File: src/rtl/fetch_queue_if.sv
// Fetch-stage bus bundle: PC handshake, instruction-memory req/ack port,
// decode-side valid/ready port and the branch flush strobe.
// master = the fetch queue itself, slave = the surrounding PC/memory/decode.
interface fetch_queue_if #(
  parameter int ADDR_W = 8,
  parameter int DATA_W = 8
);
  logic [ADDR_W-1:0] pc_addr;
  logic              pc_hold;
  logic              mem_req;
  logic [ADDR_W-1:0] mem_addr;
  logic              mem_ack;
  logic [DATA_W-1:0] mem_data;
  logic              ins_valid;
  logic              ins_ready;
  logic [DATA_W-1:0] ins_data;
  logic [ADDR_W-1:0] ins_addr;
  logic              flush;

  modport master (
    input  pc_addr, flush, mem_ack, mem_data, ins_ready,
    output pc_hold, mem_req, mem_addr, ins_valid, ins_data, ins_addr
  );

  modport slave (
    output pc_addr, flush, mem_ack, mem_data, ins_ready,
    input  pc_hold, mem_req, mem_addr, ins_valid, ins_data, ins_addr
  );
endinterface

File: src/rtl/fetch_queue.sv
// Instruction fetch queue: takes the PC address, fetches it over a
// variable-latency req/ack port (one request in flight) and buffers the
// returned word, tagged with its address, in a small FIFO towards decode.
//
// state   | meaning
// --------+------------------------------------------------------------
// ST_IDLE | no request outstanding; launches when FIFO has room
// ST_WAIT | request outstanding, returned word will be pushed
// ST_DROP | request outstanding after a flush, returned word discarded
module fetch_queue #(
  parameter int ADDR_W = 8,
  parameter int DATA_W = 8,
  parameter int DEPTH  = 2
) (
  input logic          clk,
  input logic          rst,
  fetch_queue_if.master bus
);

  localparam int PTR_W = (DEPTH > 1) ? $clog2(DEPTH) : 1;
  localparam int CNT_W = $clog2(DEPTH + 1);
  localparam logic [CNT_W-1:0] DEPTH_CNT = CNT_W'(DEPTH);

  typedef enum logic [1:0] {
    ST_IDLE = 2'd0,
    ST_WAIT = 2'd1,
    ST_DROP = 2'd2
  } state_t;

  state_t            state;
  state_t            state_next;
  logic              mem_req_next;
  logic [ADDR_W-1:0] mem_addr_next;

  logic [CNT_W-1:0]  count;
  logic [PTR_W-1:0]  rd_ptr;
  logic [PTR_W-1:0]  wr_ptr;
  logic [ADDR_W-1:0] addr_mem [DEPTH];
  logic [DATA_W-1:0] data_mem [DEPTH];

  logic launch;
  logic ack;
  logic push;
  logic pop;

  // An ack only counts while a request is actually outstanding.
  assign ack    = bus.mem_req & bus.mem_ack;
  // Room is checked at launch time, so the eventual push always fits.
  assign launch = (state == ST_IDLE) && (count < DEPTH_CNT) && !bus.flush && !rst;
  assign bus.pc_hold = !launch;

  assign bus.ins_valid = (count != '0);
  assign bus.ins_data  = data_mem[rd_ptr];
  assign bus.ins_addr  = addr_mem[rd_ptr];
  assign pop           = bus.ins_valid & bus.ins_ready;

  // Next-state, request and push decode.
  always_comb begin
    state_next    = state;
    mem_req_next  = bus.mem_req;
    mem_addr_next = bus.mem_addr;
    push          = 1'b0;
    case (state)
      ST_IDLE: begin
        if (launch) begin
          mem_req_next  = 1'b1;
          mem_addr_next = bus.pc_addr;
          state_next    = ST_WAIT;
        end
      end
      ST_WAIT: begin
        if (ack) begin
          push         = !bus.flush;
          mem_req_next = 1'b0;
          state_next   = ST_IDLE;
        end else if (bus.flush) begin
          state_next = ST_DROP;
        end
      end
      ST_DROP: begin
        if (ack) begin
          mem_req_next = 1'b0;
          state_next   = ST_IDLE;
        end
      end
      default: begin
        mem_req_next = 1'b0;
        state_next   = ST_IDLE;
      end
    endcase
  end

  // State and memory request registers.
  always_ff @(posedge clk) begin
    if (rst) begin
      state        <= ST_IDLE;
      bus.mem_req  <= 1'b0;
      bus.mem_addr <= '0;
    end else begin
      state        <= state_next;
      bus.mem_req  <= mem_req_next;
      bus.mem_addr <= mem_addr_next;
    end
  end

  // FIFO occupancy and pointers; flush empties the queue and drops that cycle's push/pop.
  always_ff @(posedge clk) begin
    if (rst || bus.flush) begin
      count  <= '0;
      rd_ptr <= '0;
      wr_ptr <= '0;
    end else begin
      if (push) wr_ptr <= wr_ptr + 1'b1;
      if (pop)  rd_ptr <= rd_ptr + 1'b1;
      case ({push, pop})
        2'b10:   count <= count + 1'b1;
        2'b01:   count <= count - 1'b1;
        default: count <= count;
      endcase
    end
  end

  // FIFO storage; cleared on reset so the idle head reads as zero.
  always_ff @(posedge clk) begin
    if (rst) begin
      for (int i = 0; i < DEPTH; i++) begin
        addr_mem[i] <= '0;
        data_mem[i] <= '0;
      end
    end else if (push) begin
      addr_mem[wr_ptr] <= bus.mem_addr;
      data_mem[wr_ptr] <= bus.mem_data;
    end
  end

endmodule
File: src/flat_wrapper.sv
// flat-port wrapper written by rule: the top's interface ports become plain ports
module fetch_queue_flat 
#(
  parameter int ADDR_W = 8,
  parameter int DATA_W = 8,
  parameter int DEPTH  = 2
)
  (clk, rst, bus_pc_addr, bus_flush, bus_mem_ack, bus_mem_data, bus_ins_ready, bus_pc_hold, bus_mem_req, bus_mem_addr, bus_ins_valid, bus_ins_data, bus_ins_addr);
  fetch_queue_if #(.ADDR_W(ADDR_W), .DATA_W(DATA_W)) bus_i ();
  input logic clk;
  input logic rst;
  input wire logic [$bits(bus_i.pc_addr)-1:0] bus_pc_addr;
  input wire logic [$bits(bus_i.flush)-1:0] bus_flush;
  input wire logic [$bits(bus_i.mem_ack)-1:0] bus_mem_ack;
  input wire logic [$bits(bus_i.mem_data)-1:0] bus_mem_data;
  input wire logic [$bits(bus_i.ins_ready)-1:0] bus_ins_ready;
  output wire logic [$bits(bus_i.pc_hold)-1:0] bus_pc_hold;
  output wire logic [$bits(bus_i.mem_req)-1:0] bus_mem_req;
  output wire logic [$bits(bus_i.mem_addr)-1:0] bus_mem_addr;
  output wire logic [$bits(bus_i.ins_valid)-1:0] bus_ins_valid;
  output wire logic [$bits(bus_i.ins_data)-1:0] bus_ins_data;
  output wire logic [$bits(bus_i.ins_addr)-1:0] bus_ins_addr;
  assign bus_i.pc_addr = bus_pc_addr;
  assign bus_i.flush = bus_flush;
  assign bus_i.mem_ack = bus_mem_ack;
  assign bus_i.mem_data = bus_mem_data;
  assign bus_i.ins_ready = bus_ins_ready;
  assign bus_pc_hold = bus_i.pc_hold;
  assign bus_mem_req = bus_i.mem_req;
  assign bus_mem_addr = bus_i.mem_addr;
  assign bus_ins_valid = bus_i.ins_valid;
  assign bus_ins_data = bus_i.ins_data;
  assign bus_ins_addr = bus_i.ins_addr;
  fetch_queue #(.ADDR_W(ADDR_W), .DATA_W(DATA_W), .DEPTH(DEPTH)) u_core (.clk(clk), .rst(rst), .bus(bus_i));
endmodule
File: config.mk
export PLATFORM = ihp-sg13g2
export DESIGN_NAME = fetch_queue_flat
export DESIGN_NICKNAME = d
export VERILOG_FILES = /design/src/rtl/fetch_queue_if.sv /design/src/rtl/fetch_queue.sv /design/src/flat_wrapper.sv
export SDC_FILE = /design/constraint.sdc
export NUM_CORES = 1
export LEC_CHECK = 0
export BUFFER_PORTS_ARGS = -buffer_cell sg13g2_buf_2
export CAP_MARGIN = 20
export CELL_PAD_IN_SITES_DETAIL_PLACEMENT = 1
export CELL_PAD_IN_SITES_GLOBAL_PLACEMENT = 1
export CORE_ASPECT_RATIO = 0.7
export CORE_UTILIZATION = 48
export CTS_CLUSTER_DIAMETER = 80
export DETAILED_ROUTE_END_ITERATION = 8
export PLACE_DENSITY_LB_ADDON = 0.1
export SETUP_SLACK_MARGIN = 0.5
export SLEW_MARGIN = 20
export SYNTH_ARGS = -nofsm -noshare
export SYNTH_HDL_FRONTEND = slang
export SYNTH_SLANG_ARGS = --single-unit
File: constraint.sdc
create_clock -name clk -period 2.43 [get_ports clk]
set_input_delay 0 -clock clk [delete_from_list [all_inputs] [get_ports clk]]
set_output_delay 0 -clock clk [all_outputs]
set_load 0.005 [all_outputs]
# == Word level (Yosys, flattened, before mapping) ==
# Memories as Yosys holds them, arrays and structs flattened. A register that Yosys moved wholly into a read port is not among the register bits.
# Index checks and enable logic that the tools add are counted.
# totals
reg_bits,15
ram_bits,32
in_bits,21
out_inout_bits,27
mem_count,2
# memory_table
memory,words,width,rd,rd_clocked_by_memory_dff,wr,line,source
u_core.addr_mem,2,8,1,1,2,fetch_queue.sv:38,logic [ADDR_W-1:0] addr_mem [DEPTH];
u_core.data_mem,2,8,1,1,2,fetch_queue.sv:39,logic [DATA_W-1:0] data_mem [DEPTH];
# classes
add_sub_neg,4
order_cmp,1
eq_ne,8
mux,26
n_bitwise,2
n_reduce_logical,16
# op_table
cell,n
1-bit 2-to-1 mux,17
8-bit 2-to-1 mux,2
8-bit OR reduction,2
2-bit 2-to-1 mux,4
"2-bit by 1-bit != test with 1-bit output, second input constant",3
2-bit one-hot mux with 3 select lines,1
"2-bit by 1-bit equality test with 1-bit output, second input constant",2
"2-bit equality test, second input constant",2
2-bit one-hot mux with 2 select lines,1
2-bit AND reduction,2
2-bit nonzero test,2
1-bit logical AND,3
1-bit logical NOT,3
"3-bit by 2-bit != test with 1-bit output, second input constant",1
3-bit AND reduction,1
"1-bit adder, second input constant",2
"2-bit by 1-bit adder with 2-bit output, second input constant",1
1-bit AND,2
2-bit logical NOT,1
"2-bit < comparator, second input constant",1
1-bit one-hot mux with 2 select lines,1
2-bit OR reduction,1
"2-bit by 1-bit subtractor with 2-bit output, second input constant",1
1-bit logical OR,1

# == Logic depth before layout (Yosys ltp) ==
# Gate-level depths: netlist of run 1.
# depth
ltp_word,8
depth_mapped,7
ltp_nobuf,4

# == Least setup slack after synthesis of run 1 ==
# Ideal clock, no wire load.
# synth_path
path_kind,flip-flop to flip-flop
from,reg u_core.state[0]
to,mem u_core.addr_mem[0][6]
arrival_time_ns,0.857
path_slack_ns,1.446
stages_incl_launch_ff,7
period_less_slack_ns,0.984
path_cell_list,dfrbpq_1 > nor2b_1 > nand4_1 > buf_1 > buf_1 > nand3b_1 > o21ai_1
# synth_lines
element,line,source
start: declaration,fetch_queue.sv:30,state_t state;
start signal: assignment,fetch_queue.sv:100,state <= state_next;
end: declaration,fetch_queue.sv:38,

==> results.json, run 1 <==
{
  "hp-class": "primary input to flop",
  "hold_violations": 0,
  "period_share": 0.582,
  "clock.fmax_mhz": 708,
  "cp_slowest_cell": "nand4_1",
  "crit_path_end_kind": "flop",
  "routedWlPerCell_um": 24.1,
  "clock_latency_ns": 0.23,
  "layout_common_cells": "48 x dfrbpq_1, 48 x tiehi, 47 x buf_2, 41 x nand2_1, 27 x o21ai_1",
  "tns_ns": 0,
  "grt_pass1_vias": 2052,
  "skew_ns": 0.00515,
  "seq_area_um2": 2350,
  "maxSlewViolCount": 0,
  "die-area_um2": 16500,
  "hold_slack_ns": 0.0108,
  "drt_iter0_markers": 71,
  "gr-usage-all-layers": 0.0730,
  "grt_pass1_wl_um": 13200,
  "tightest_slew_ns": 0.436,
  "synth_area_um2": 4140,
  "leakagePower_nw": 185,
  "dieWidth_um": 146,
  "cts_made_buffers": 9,
  "synth_compound_area_frac": 0.105,
  "port_buffers": 47,
  "pwr-share-clk": 0.204,
  "worstPathArrival_ns": 1.52,
  "area_delta_synth_final_pct": 27.6,
  "avgViaCountPerCell": 5.26,
  "clock_sinks": 48,
  "start_kind": "flop",
  "report.power.total_w": 0.00148,
  "multiInputGateArea_um2": 1610,
  "max_stage_delay_ns": 0.30,
  "routed_wl_um": 8370,
  "grt_start_max_net_pins": 9,
  "cp_num_buf_inv": 2,
  "ys_types": 25,
  "num-fill-cells": 533,
  "cts_setup_buffers": 0,
  "ios": 48,
  "layout_min_cycle_time_ns": 1.41,
  "ir_drop_v": 0.00400,
  "synth_comb_area_leader": "simple AND/OR/NAND/NOR gates",
  "power_density_nw_per_um2": 281,
  "cp_common_cell": "buf_1",
  "yosys.area_share.simple": 0.206,
  "antenna_found_initial": 0,
  "start_util": 0.497,
  "relSlewSlack": 0.826,
  "drv_fanout": 0,
  "cts_root_buf": "buf_4",
  "worstPathMaxFanout": 7,
  "gp_congestion": 0.476,
  "n_antenna_cell": 0,
  "setup_viol": 0,
  "drive_gt1_frac": 0.176,
  "intPower_w": 0.00127,
  "clkTransAtPathRegs_ns": 0.05,
  "nets": 370,
  "synth_cells": 226,
  "first_pass_iters": 5,
  "p_sw_frac": 0.147,
  "dieHeight_um": 113,
  "synthXorXnorAreaFrac": 0.00701,
  "rsz0062_at_grt": "no",
  "overflow": 0,
  "ys_seq_area_frac": 0.567,
  "hpwlAfterDp_um": 6450,
  "seqPwrFrac": 0.734,
  "power.switching_w": 0.000218,
  "drc": 0,
  "avgSynthCellArea_um2": 18.3,
  "crit_family": "simple AND/OR/NAND/NOR gates",
  "cts_max_path_buffers": 2,
  "vias": 1824,
  "status": "finished, final reports clean",
  "worstSetupPathType": "flop to flop",
  "coreArea_um2": 8350,
  "rows": 20,
  "crit_required_ns": 2.54,
  "cts_tree": "built",
  "combPwrFrac": 0.062,
  "h-tree-depth": 3,
  "ant_nets": 0,
  "maxCapViolCount": 0,
  "ys_warn_count": 1,
  "synth.area.mux_share": 0.0701,
  "ys_seq_elements": 48,
  "cp_cell_sequence": "nor2b_1, nand4_1, buf_1, buf_1, nand3b_1, o21ai_1",
  "taps": 0
}
power groups by stage:
| stage | sequential, W | clock [W] | combinational [W] |
|---|---|---|---|
| 2_1_floorplan | 0.00110 | 0 | 0.0000432 |
| 3_3_place_gp | 0.00110 | 0 | 0.0000730 |
| 3_5_place_dp | 0.00110 | 0 | 0.0000748 |
| 4_1_cts | 0.00109 | 0.000310 | 0.0000915 |
| 5_1_grt | 0.00109 | 0.000341 | 0.000103 |
| 6_report | 0.00109 | 0.000302 | 0.0000926 |
metrics by stage:
step / utilization / instances / setup WS, ns / instance area [um^2]
global route: 0.633 / 347 / 0.907 / 5290
CTS: 0.633 / 347 / 1.03 / 5290
global placement: 0.585 / 321 / 1.20 / 4880
finish: 0.633 / 347 / 1.02 / 5290
detailed placement: 0.585 / 321 / 1.10 / 4880
floorplan: - / 273 / 1.45 / 4490
worst paths after layout:
kind	startpoint	to	slack [ns]	cells after the start
hold / removal	bus_flush	u_core.state[1]	0.01	3
hold reg to reg	u_core.addr_mem[0][7]	u_core.addr_mem[0][7]	0.31	2
setup reg to reg	u_core.state[0]	u_core.addr_mem[1][2]	1.02	6
setup / recovery	u_core.state[0]	u_core.addr_mem[1][2]	1.02	6
worst reg2reg max path: stages (launching register included):
cell	delay, ns
dfrbpq_1	0.23
nor2b_1	0.21
nand4_1	0.30
buf_1	0.20
buf_1	0.18
nand3b_1	0.11
o21ai_1	0.06
kinds of logic (layout without fill, tap and decap cells):
family | count (synthesis) | in the layout
flops | 48 | 48
xor+xnor | 2 | 2
other cells | 1 | 48
buf+inv | 20 | 94
compound gates | 48 | 48
simple gates | 91 | 91
mux | 16 | 16
metal layers:
| layer | track usage | wire length [um] | part of all wire | vias to the layer above |
|---|---|---|---|---|
| Metal5 | 0 | 0 | 0 | - |
| Metal4 | 0 | 25 | 0.0030 | 0 |
| Metal3 | 0.115 | 3690 | 0.44 | 10 |
| Metal2 | 0.188 | 4660 | 0.56 | 811 |
| Metal1 | - | - | - | 1003 |
cell usage after synthesis, drive strengths merged:
master,n,area [um^2]
a21oi,21,191
and2,1,9.07
and4,1,14.5
buf,15,149
dfrbpq,48,2350
inv,5,27.2
mux2,16,290
nand2,43,319
nand2b,12,109
nand3,1,9.07
nand3b,16,203
nand4,2,21.8
nor2,4,29.0
nor2b,3,27.2
nor3,2,18.1
nor4,4,76.2
o21ai,27,245
or2,2,18.1
tiehi,1,7.26
xnor2,1,14.5
xor2,1,14.5
layout make-up:
cell class                 count  share of cell area
inverter                       5             0.00515
clock buffer                   9              0.0247
timing repair buffer          80               0.155
sequential                    48               0.445
tie                           48              0.0659
multi-input combinational    157               0.304
state kept, by name (all words and copies together), names as in the netlist, named ones only:
| register | count |
|---|---|
| u_core.state | 2 |
| u_core.count | 2 |
| u_core.wr_ptr | 1 |
| u_core.addr_mem | 16 |
| u_core.bus.mem_req | 1 |
| u_core.rd_ptr | 1 |
| u_core.bus.mem_addr | 8 |
| u_core.data_mem | 16 |
repair_timing:
action                    in CTS  in global routing
hold endpoints to repair      26                  0
hold buffers                  17                  0
resized for setup              0                  0
(Power assumes the default switching activity.)
==> run 2: changes to the inputs <==
--- a/config.mk
+++ b/config.mk
@@ -10,7 +10,7 @@
 export CELL_PAD_IN_SITES_DETAIL_PLACEMENT = 1
 export CELL_PAD_IN_SITES_GLOBAL_PLACEMENT = 1
 export CORE_ASPECT_RATIO = 0.7
-export CORE_UTILIZATION = 48
+export CORE_UTILIZATION = 44
 export CTS_CLUSTER_DIAMETER = 80
 export DETAILED_ROUTE_END_ITERATION = 8
 export PLACE_DENSITY_LB_ADDON = 0.1
==> constraint.sdc (replaced) <==
create_clock -name clk -period 1.4 [get_ports clk]
set_input_delay 0 -clock clk [delete_from_list [all_inputs] [get_ports clk]]
set_output_delay 0 -clock clk [all_outputs]
set_load 0.005 [all_outputs]
==> run 2 against run 1 <==
  * Clock power up 97%
  * Sequential share of layout area decreased by 5.2 points
  * Total power up 81%
  * Sequential power grew 73%
  * Wire length grew 14%
  * Combinational power increased by 120%
  * Critical path depth is 1 higher
  * Final cell count up 10%
  * Via count up 7.7%
  * Global-route usage is 0.19 points higher
  * Critical path type unchanged
  * Critical endpoint is now u_core.data_mem[0][2]
  * Largest power group unchanged
  * Highest routed layer unchanged
==> results.json, run 2 (synthesized netlist as in run 1, its figures left out) <==
{
  "tns_ns": 0,
  "cp_num_buf_inv": 3,
  "clock.fmax_mhz": 972,
  "num-fill-cells": 588,
  "maxSlewViolCount": 0,
  "worstPathArrival_ns": 1.12,
  "nets": 398,
  "cp_slowest_cell": "dfrbpq_2",
  "antenna_found_initial": 0,
  "h-tree-depth": 3,
  "start_kind": "flop",
  "drt_iter0_markers": 85,
  "hold_depth": 3,
  "grt_start_max_net_pins": 9,
  "vias": 1965,
  "clkTransAtPathRegs_ns": 0.05,
  "clock_latency_ns": 0.23,
  "cts_max_path_buffers": 2,
  "crit_required_ns": 1.49,
  "tightest_slew_ns": 0.222,
  "grt_pass1_wl_um": 14800,
  "crit_path_end_kind": "flop",
  "hp-class": "primary input to flop",
  "first_pass_iters": 4,
  "die-area_um2": 17500,
  "dpl-instance-area_um2": 4910,
  "clock_sinks": 48,
  "cts_tree": "built",
  "routedWlPerCell_um": 25.1,
  "worstSetupPathDepth": 7,
  "rows": 21,
  "final_common_cell": "buf_2",
  "period_share": 0.735,
  "port_buffers": 47,
  "maxCapViolCount": 0,
  "layout_common_cells": "51 x buf_2, 48 x tiehi, 45 x dfrbpq_1, 30 x buf_1, 29 x nand2_2",
  "ant_nets": 0,
  "hold_slack_ns": 0.0272,
  "drc": 0,
  "max_stage_delay_ns": 0.20,
  "skew_ns": 0.00491,
  "dieWidth_um": 151,
  "crit_family": "buffers and inverters",
  "worstSetupPathType": "flop to flop",
  "status": "finished, final reports clean",
  "hold_violations": 0,
  "coreArea_um2": 9180,
  "start_util": 0.451,
  "worstPathMaxFanout": 8,
  "design_area_um2": 6000,
  "r2r_cells": 7,
  "grt_pass1_vias": 2203,
  "power_density_nw_per_um2": 449,
  "avgViaCountPerCell": 5.14,
  "gp_congestion": 0.491,
  "relSlewSlack": 0.911,
  "rsz0062_at_grt": "yes",
  "area_delta_synth_final_pct": 44.7,
  "dieHeight_um": 116,
  "routed_wl_um": 9570,
  "drv_fanout": 0,
  "overflow": 0,
  "gr-usage-all-layers": 0.0749,
  "layout_min_cycle_time_ns": 1.03,
  "leakagePower_nw": 198,
  "cts_root_buf": "buf_4",
  "ir_drop_v": 0.00539,
  "drive_gt1_frac": 0.340,
  "reg_top3": "u_core.addr_mem x16, u_core.data_mem x16, u_core.bus.mem_addr x8",
  "setup_viol": 0,
  "taps": 0,
  "cts_made_buffers": 9,
  "hpwlAfterDp_um": 6530,
  "ios": 48,
  "cp_cell_sequence": "buf_1, nand2b_1, buf_2, nor4_2, buf_8, nand2_1, a21oi_1",
  "n_antenna_cell": 0
}
## run 2: changes by cell type in the layout (fill, tap and decap cells not counted), moves of 3 or more
cell / before / now
buf_8: 0 / 14
nand2_2: 2 / 29
buf_4: 9 / 13
dfrbpq_1: 48 / 45
buf_1: 16 / 30
a21oi_1: 21 / 7
dfrbpq_2: 0 / 3
nand2_1: 41 / 14
a21oi_2: 0 / 14
buf_2: 47 / 51
## run 2: what timing repair did
action	in CTS	in global routing
pin swaps	20	24
resized for setup	44	32
hold buffers	16	0
setup buffers	22	6
hold endpoints to repair	24	0
setup endpoints to repair	59	60
## run 2: worst register-to-register path, stage delays in order, from the launching register on
cell and delay (ns):
dfrbpq_2 0.20, buf_1 0.09, nand2b_1 0.08, buf_2 0.10, nor4_2 0.15, buf_8 0.14, nand2_1 0.06, a21oi_1 0.09
## run 2: path summary, 6_finish.rpt
kind	slack, ns	to	start
max	0.37	u_core.data_mem[0][2]	u_core.state[0]
min	0.03	u_core.addr_mem[1][6]	rst
max reg2reg	0.37	u_core.data_mem[0][2]	u_core.state[0]
min reg2reg	0.30	u_core.addr_mem[1][4]	u_core.addr_mem[1][4]
## run 2: final cells by class
| type | instances | area (um^2) | area share |
|---|---|---|---|
| Clock buffer | 16 | 181 | 0.0302 |
| Inverter | 5 | 27.2 | 0.00454 |
| Multi-Input combinational cell | 157 | 1810 | 0.301 |
| Tie cell | 48 | 348 | 0.0581 |
| Timing Repair Buffer | 108 | 1280 | 0.213 |
| Sequential cell | 48 | 2360 | 0.393 |
## run 2: power breakdown
group / internal, W / switching (W)
registers: 0.00188 / 0.00000853
clock network: 0.000292 / 0.000302
logic: 0.000107 / 0.000101
## run 2: through the flow
step	instances	util	power, W	worst slack [ns]
after global routing	382	0.653	0.00278	0.321
after detailed placement	322	0.535	0.00205	0.219
final	382	0.653	0.00269	0.371
after global placement	322	0.535	0.00204	0.257
after floorplan	273	-	0.00199	0.500
after CTS	376	0.630	0.00268	0.440
## run 2: routing by layer
layer	vias up	GRT usage	routed length, um
Metal5	-	0	0
Metal4	0	0	42
Metal3	10	0.123	4080
Metal2	882	0.182	5450
Metal1	1073	-	-
==> run 3: changes to the inputs <==
--- a/config.mk
+++ b/config.mk
@@ -5,12 +5,13 @@
 export SDC_FILE = /design/constraint.sdc
 export NUM_CORES = 1
 export LEC_CHECK = 0
+export ABC_AREA = 1
 export BUFFER_PORTS_ARGS = -buffer_cell sg13g2_buf_2
 export CAP_MARGIN = 20
 export CELL_PAD_IN_SITES_DETAIL_PLACEMENT = 1
 export CELL_PAD_IN_SITES_GLOBAL_PLACEMENT = 1
 export CORE_ASPECT_RATIO = 0.7
-export CORE_UTILIZATION = 44
+export CORE_UTILIZATION = 39
 export CTS_CLUSTER_DIAMETER = 80
 export DETAILED_ROUTE_END_ITERATION = 8
 export PLACE_DENSITY_LB_ADDON = 0.1
==> constraint.sdc (replaced) <==
create_clock -name clk -period 0.9 [get_ports clk]
set_input_delay 0 -clock clk [delete_from_list [all_inputs] [get_ports clk]]
set_output_delay 0 -clock clk [all_outputs]
set_load 0.005 [all_outputs]
==> run 3 against run 2 <==
  * The flow now finishes with violations (hold timing, setup timing)
  * Highest routed layer unchanged
  * Final cell count up 8.1%
  * Via count increased by 2.0%
  * Maximum frequency rose by 0.29%
  * Clock power grew 59%
  * Area after synthesis shrank 1.6%
  * Wire length shrank 3.2%
==> results.json, run 3 <==
{
  "r2r_slack_ns": -0.13,
  "synth.most_common_cell": "o21ai_1",
  "intPower_w": 0.00356,
  "ios": 48,
  "worstSetupPathType": "flop to flop",
  "leakagePower_nw": 257,
  "nets": 429,
  "h-tree-depth": 3,
  "worstPathMaxFanout": 2,
  "port_buffers": 47,
  "worstPathArrival_ns": 1.15,
  "worst_hold_path.endpoint": "u_core.data_mem[0][6]",
  "fin_ws_ns": -0.126,
  "pwr-share-clk": 0.222,
  "hold_depth": 3,
  "synth_top_area_frac": 0.577,
  "instances_no_fill": 413,
  "yosys-top-cells-area": "dfrbpq_1 58%, o21ai_1 13%, nand2_1 8.7%, inv_1 5.1%, nand2_2 3.2%",
  "ys_types": 19,
  "cts_tree": "built",
  "layout_min_cycle_time_ns": 1.03,
  "vias": 2004,
  "ys_seq_elements": 48,
  "num-fill-cells": 677,
  "power.switching_w": 0.000695,
  "worstReg2RegEnd": "u_core.bus.mem_req",
  "gp_congestion": 0.474,
  "placed_cells": 368,
  "dieWidth_um": 157,
  "dieHeight_um": 121,
  "ant_nets": 0,
  "maxCapViolCount": 0,
  "hpwlAfterDp_um": 6620,
  "setup_viol": 47,
  "synth_top_area_cell": "dfrbpq_1",
  "rsz0062_at_grt": "yes",
  "routedWlPerCell_um": 22.4,
  "violations": "hold timing, setup timing",
  "antenna_found_initial": 0,
  "relSlewSlack": 0.944,
  "grt_pass1_vias": 2256,
  "crit_path_end_kind": "flop",
  "cts_max_path_buffers": 2,
  "clock_sinks": 48,
  "yosys_most_used_dff": "dfrbpq_1",
  "clock_latency_ns": 0.23,
  "period_share": 1.14,
  "r2r_cells": 10,
  "start_kind": "flop",
  "synthTopCellsByCount": "59 x o21ai_1, 49 x nand2_1, 48 x dfrbpq_1, 38 x inv_1, 14 x a21oi_1",
  "layout_common_cells": "59 x o21ai_1, 59 x buf_2, 48 x tiehi, 41 x nand2_2, 36 x dfrbpq_1",
  "status": "finished with violations",
  "avgViaCountPerCell": 4.85,
  "drive_gt1_frac": 0.404,
  "grt_pass1_wl_um": 14500,
  "seqPwrFrac": 0.697,
  "hp-class": "primary input to flop",
  "metal4_wirelength_um": 40,
  "routed_wl_um": 9260,
  "synth_cells": 253,
  "combPwrFrac": 0.081,
  "hold_violations": 19,
  "wl_metal3_um": 3940,
  "crit_required_ns": 1.03,
  "first_pass_iters": 4,
  "synth_area_um2": 4080,
  "ir_drop_v": 0.0102,
  "start_util": 0.402,
  "ys_warn_count": 1,
  "taps": 0,
  "avgSynthCellArea_um2": 16.1,
  "n_antenna_cell": 0,
  "die-area_um2": 19000,
  "reg_top3": "u_core.addr_mem x16, u_core.data_mem x16, u_core.bus.mem_addr x8",
  "overflow": 0,
  "tightest_slew_ns": 0.141,
  "skew_ns": 0.00399,
  "tns_ns": -3.37,
  "clock.fmax_mhz": 975,
  "area_delta_synth_final_pct": 48.9,
  "drc": 0,
  "gr-usage-all-layers": 0.0696,
  "p_sw_frac": 0.163,
  "hold_slack_ns": -0.0673,
  "hold_start": "bus_mem_data[6]",
  "worstReg2RegStart": "u_core.state[0]",
  "cts_made_buffers": 9,
  "drt_iter0_markers": 84,
  "drv_fanout": 0,
  "clkTransAtPathRegs_ns": 0.05,
  "wl_metal2_um": 5280,
  "rows": 22,
  "ys_seq_area_frac": 0.577,
  "power_density_nw_per_um2": 701,
  "maxSlewViolCount": 0,
  "cts_root_buf": "buf_4",
  "coreArea_um2": 10100,
  "grt_start_max_net_pins": 9
}
[run 3: worst max-delay path by stage]
stage / startpoint / end / slack (ns) / depth (start not counted)
after global routing: u_core.state[0] / u_core.bus.mem_req / -0.20 / 10
after detailed placement: u_core.state[0] / u_core.addr_mem[0][0] / -0.14 / 7
final: u_core.state[0] / u_core.bus.mem_req / -0.13 / 10
after global placement: u_core.state[0] / u_core.bus.mem_addr[2] / -0.09 / 6
after floorplan: u_core.state[0] / u_core.addr_mem[0][5] / -0.06 / 7
after CTS: u_core.state[0] / bus_pc_hold / -0.11 / 6
[run 3: worst max-delay path, stage by stage, from the launching register on]
cell and delay (ns):
dfrbpq_2 0.20, inv_4 0.03, buf_1 0.06, nand4_1 0.13
buf_2 0.12, buf_2 0.09, buf_2 0.08, nand2_2 0.05
nand2_2 0.06, nand3_1 0.05, nand2_2 0.04
[run 3: cell type report]
type,instances,area (um^2),share of cell area
timing repair buffer,110,1430,0.236
tie,48,348,0.0574
sequential,48,2370,0.391
clock buffer,16,181,0.0299
inverter,40,240,0.0394
multi-input combinational,151,1500,0.246
[run 3: cells by family (layout without fill, tap and decap cells)]
family | after synthesis | count (layout) | share of synthesized area
AO/OA/AOI/OAI | 74 | 74 | 0.166
XOR/XNOR | 2 | 2 | 0.00712
buffers and inverters | 53 | 166 | 0.0934
flip-flops | 48 | 48 | 0.577
other | 1 | 48 | 0.00178
AND/OR/NAND/NOR | 75 | 75 | 0.155
[run 3: repair_timing]
item	in CTS	in global routing
setup buffers	22	7
setup endpoints to repair	75	75
resized for setup	68	15
hold endpoints to repair	24	24
gates cloned	0	0
pin swaps	12	12
[run 3: through the flow]
stage                     hold WS [ns]  instance area [um^2]  setup slack [ns]   util  total power, W
final                          -0.0673                  6070            -0.126  0.599         0.00426
after global routing           -0.0829                  6070            -0.199  0.599         0.00441
after CTS                      -0.0809                  5970            -0.107  0.588         0.00427
after detailed placement         0.177                  5080            -0.137  0.501         0.00326
after global placement           0.174                  5080           -0.0940  0.501         0.00325
after floorplan                 0.0498                  4640           -0.0557      -         0.00314
[run 3: metal layers]
| layer | vias to the layer above | part of all wire | global-route usage |
|---|---|---|---|
| Metal3 | 8 | 0.43 | 0.112 |
| Metal2 | 879 | 0.57 | 0.173 |
| Metal4 | 0 | 0.0043 | 0 |
| Metal1 | 1117 | - | - |
| Metal5 | - | 0 | 0 |
[run 3: power groups by stage]
stage | clock (W) | combinational, W | sequential, W
finish | 0.000945 | 0.000346 | 0.00297
global route | 0.00106 | 0.000383 | 0.00297
CTS | 0.000970 | 0.000332 | 0.00297
detailed placement | 0 | 0.000254 | 0.00300
global placement | 0 | 0.000249 | 0.00300
floorplan | 0 | 0.000139 | 0.00300
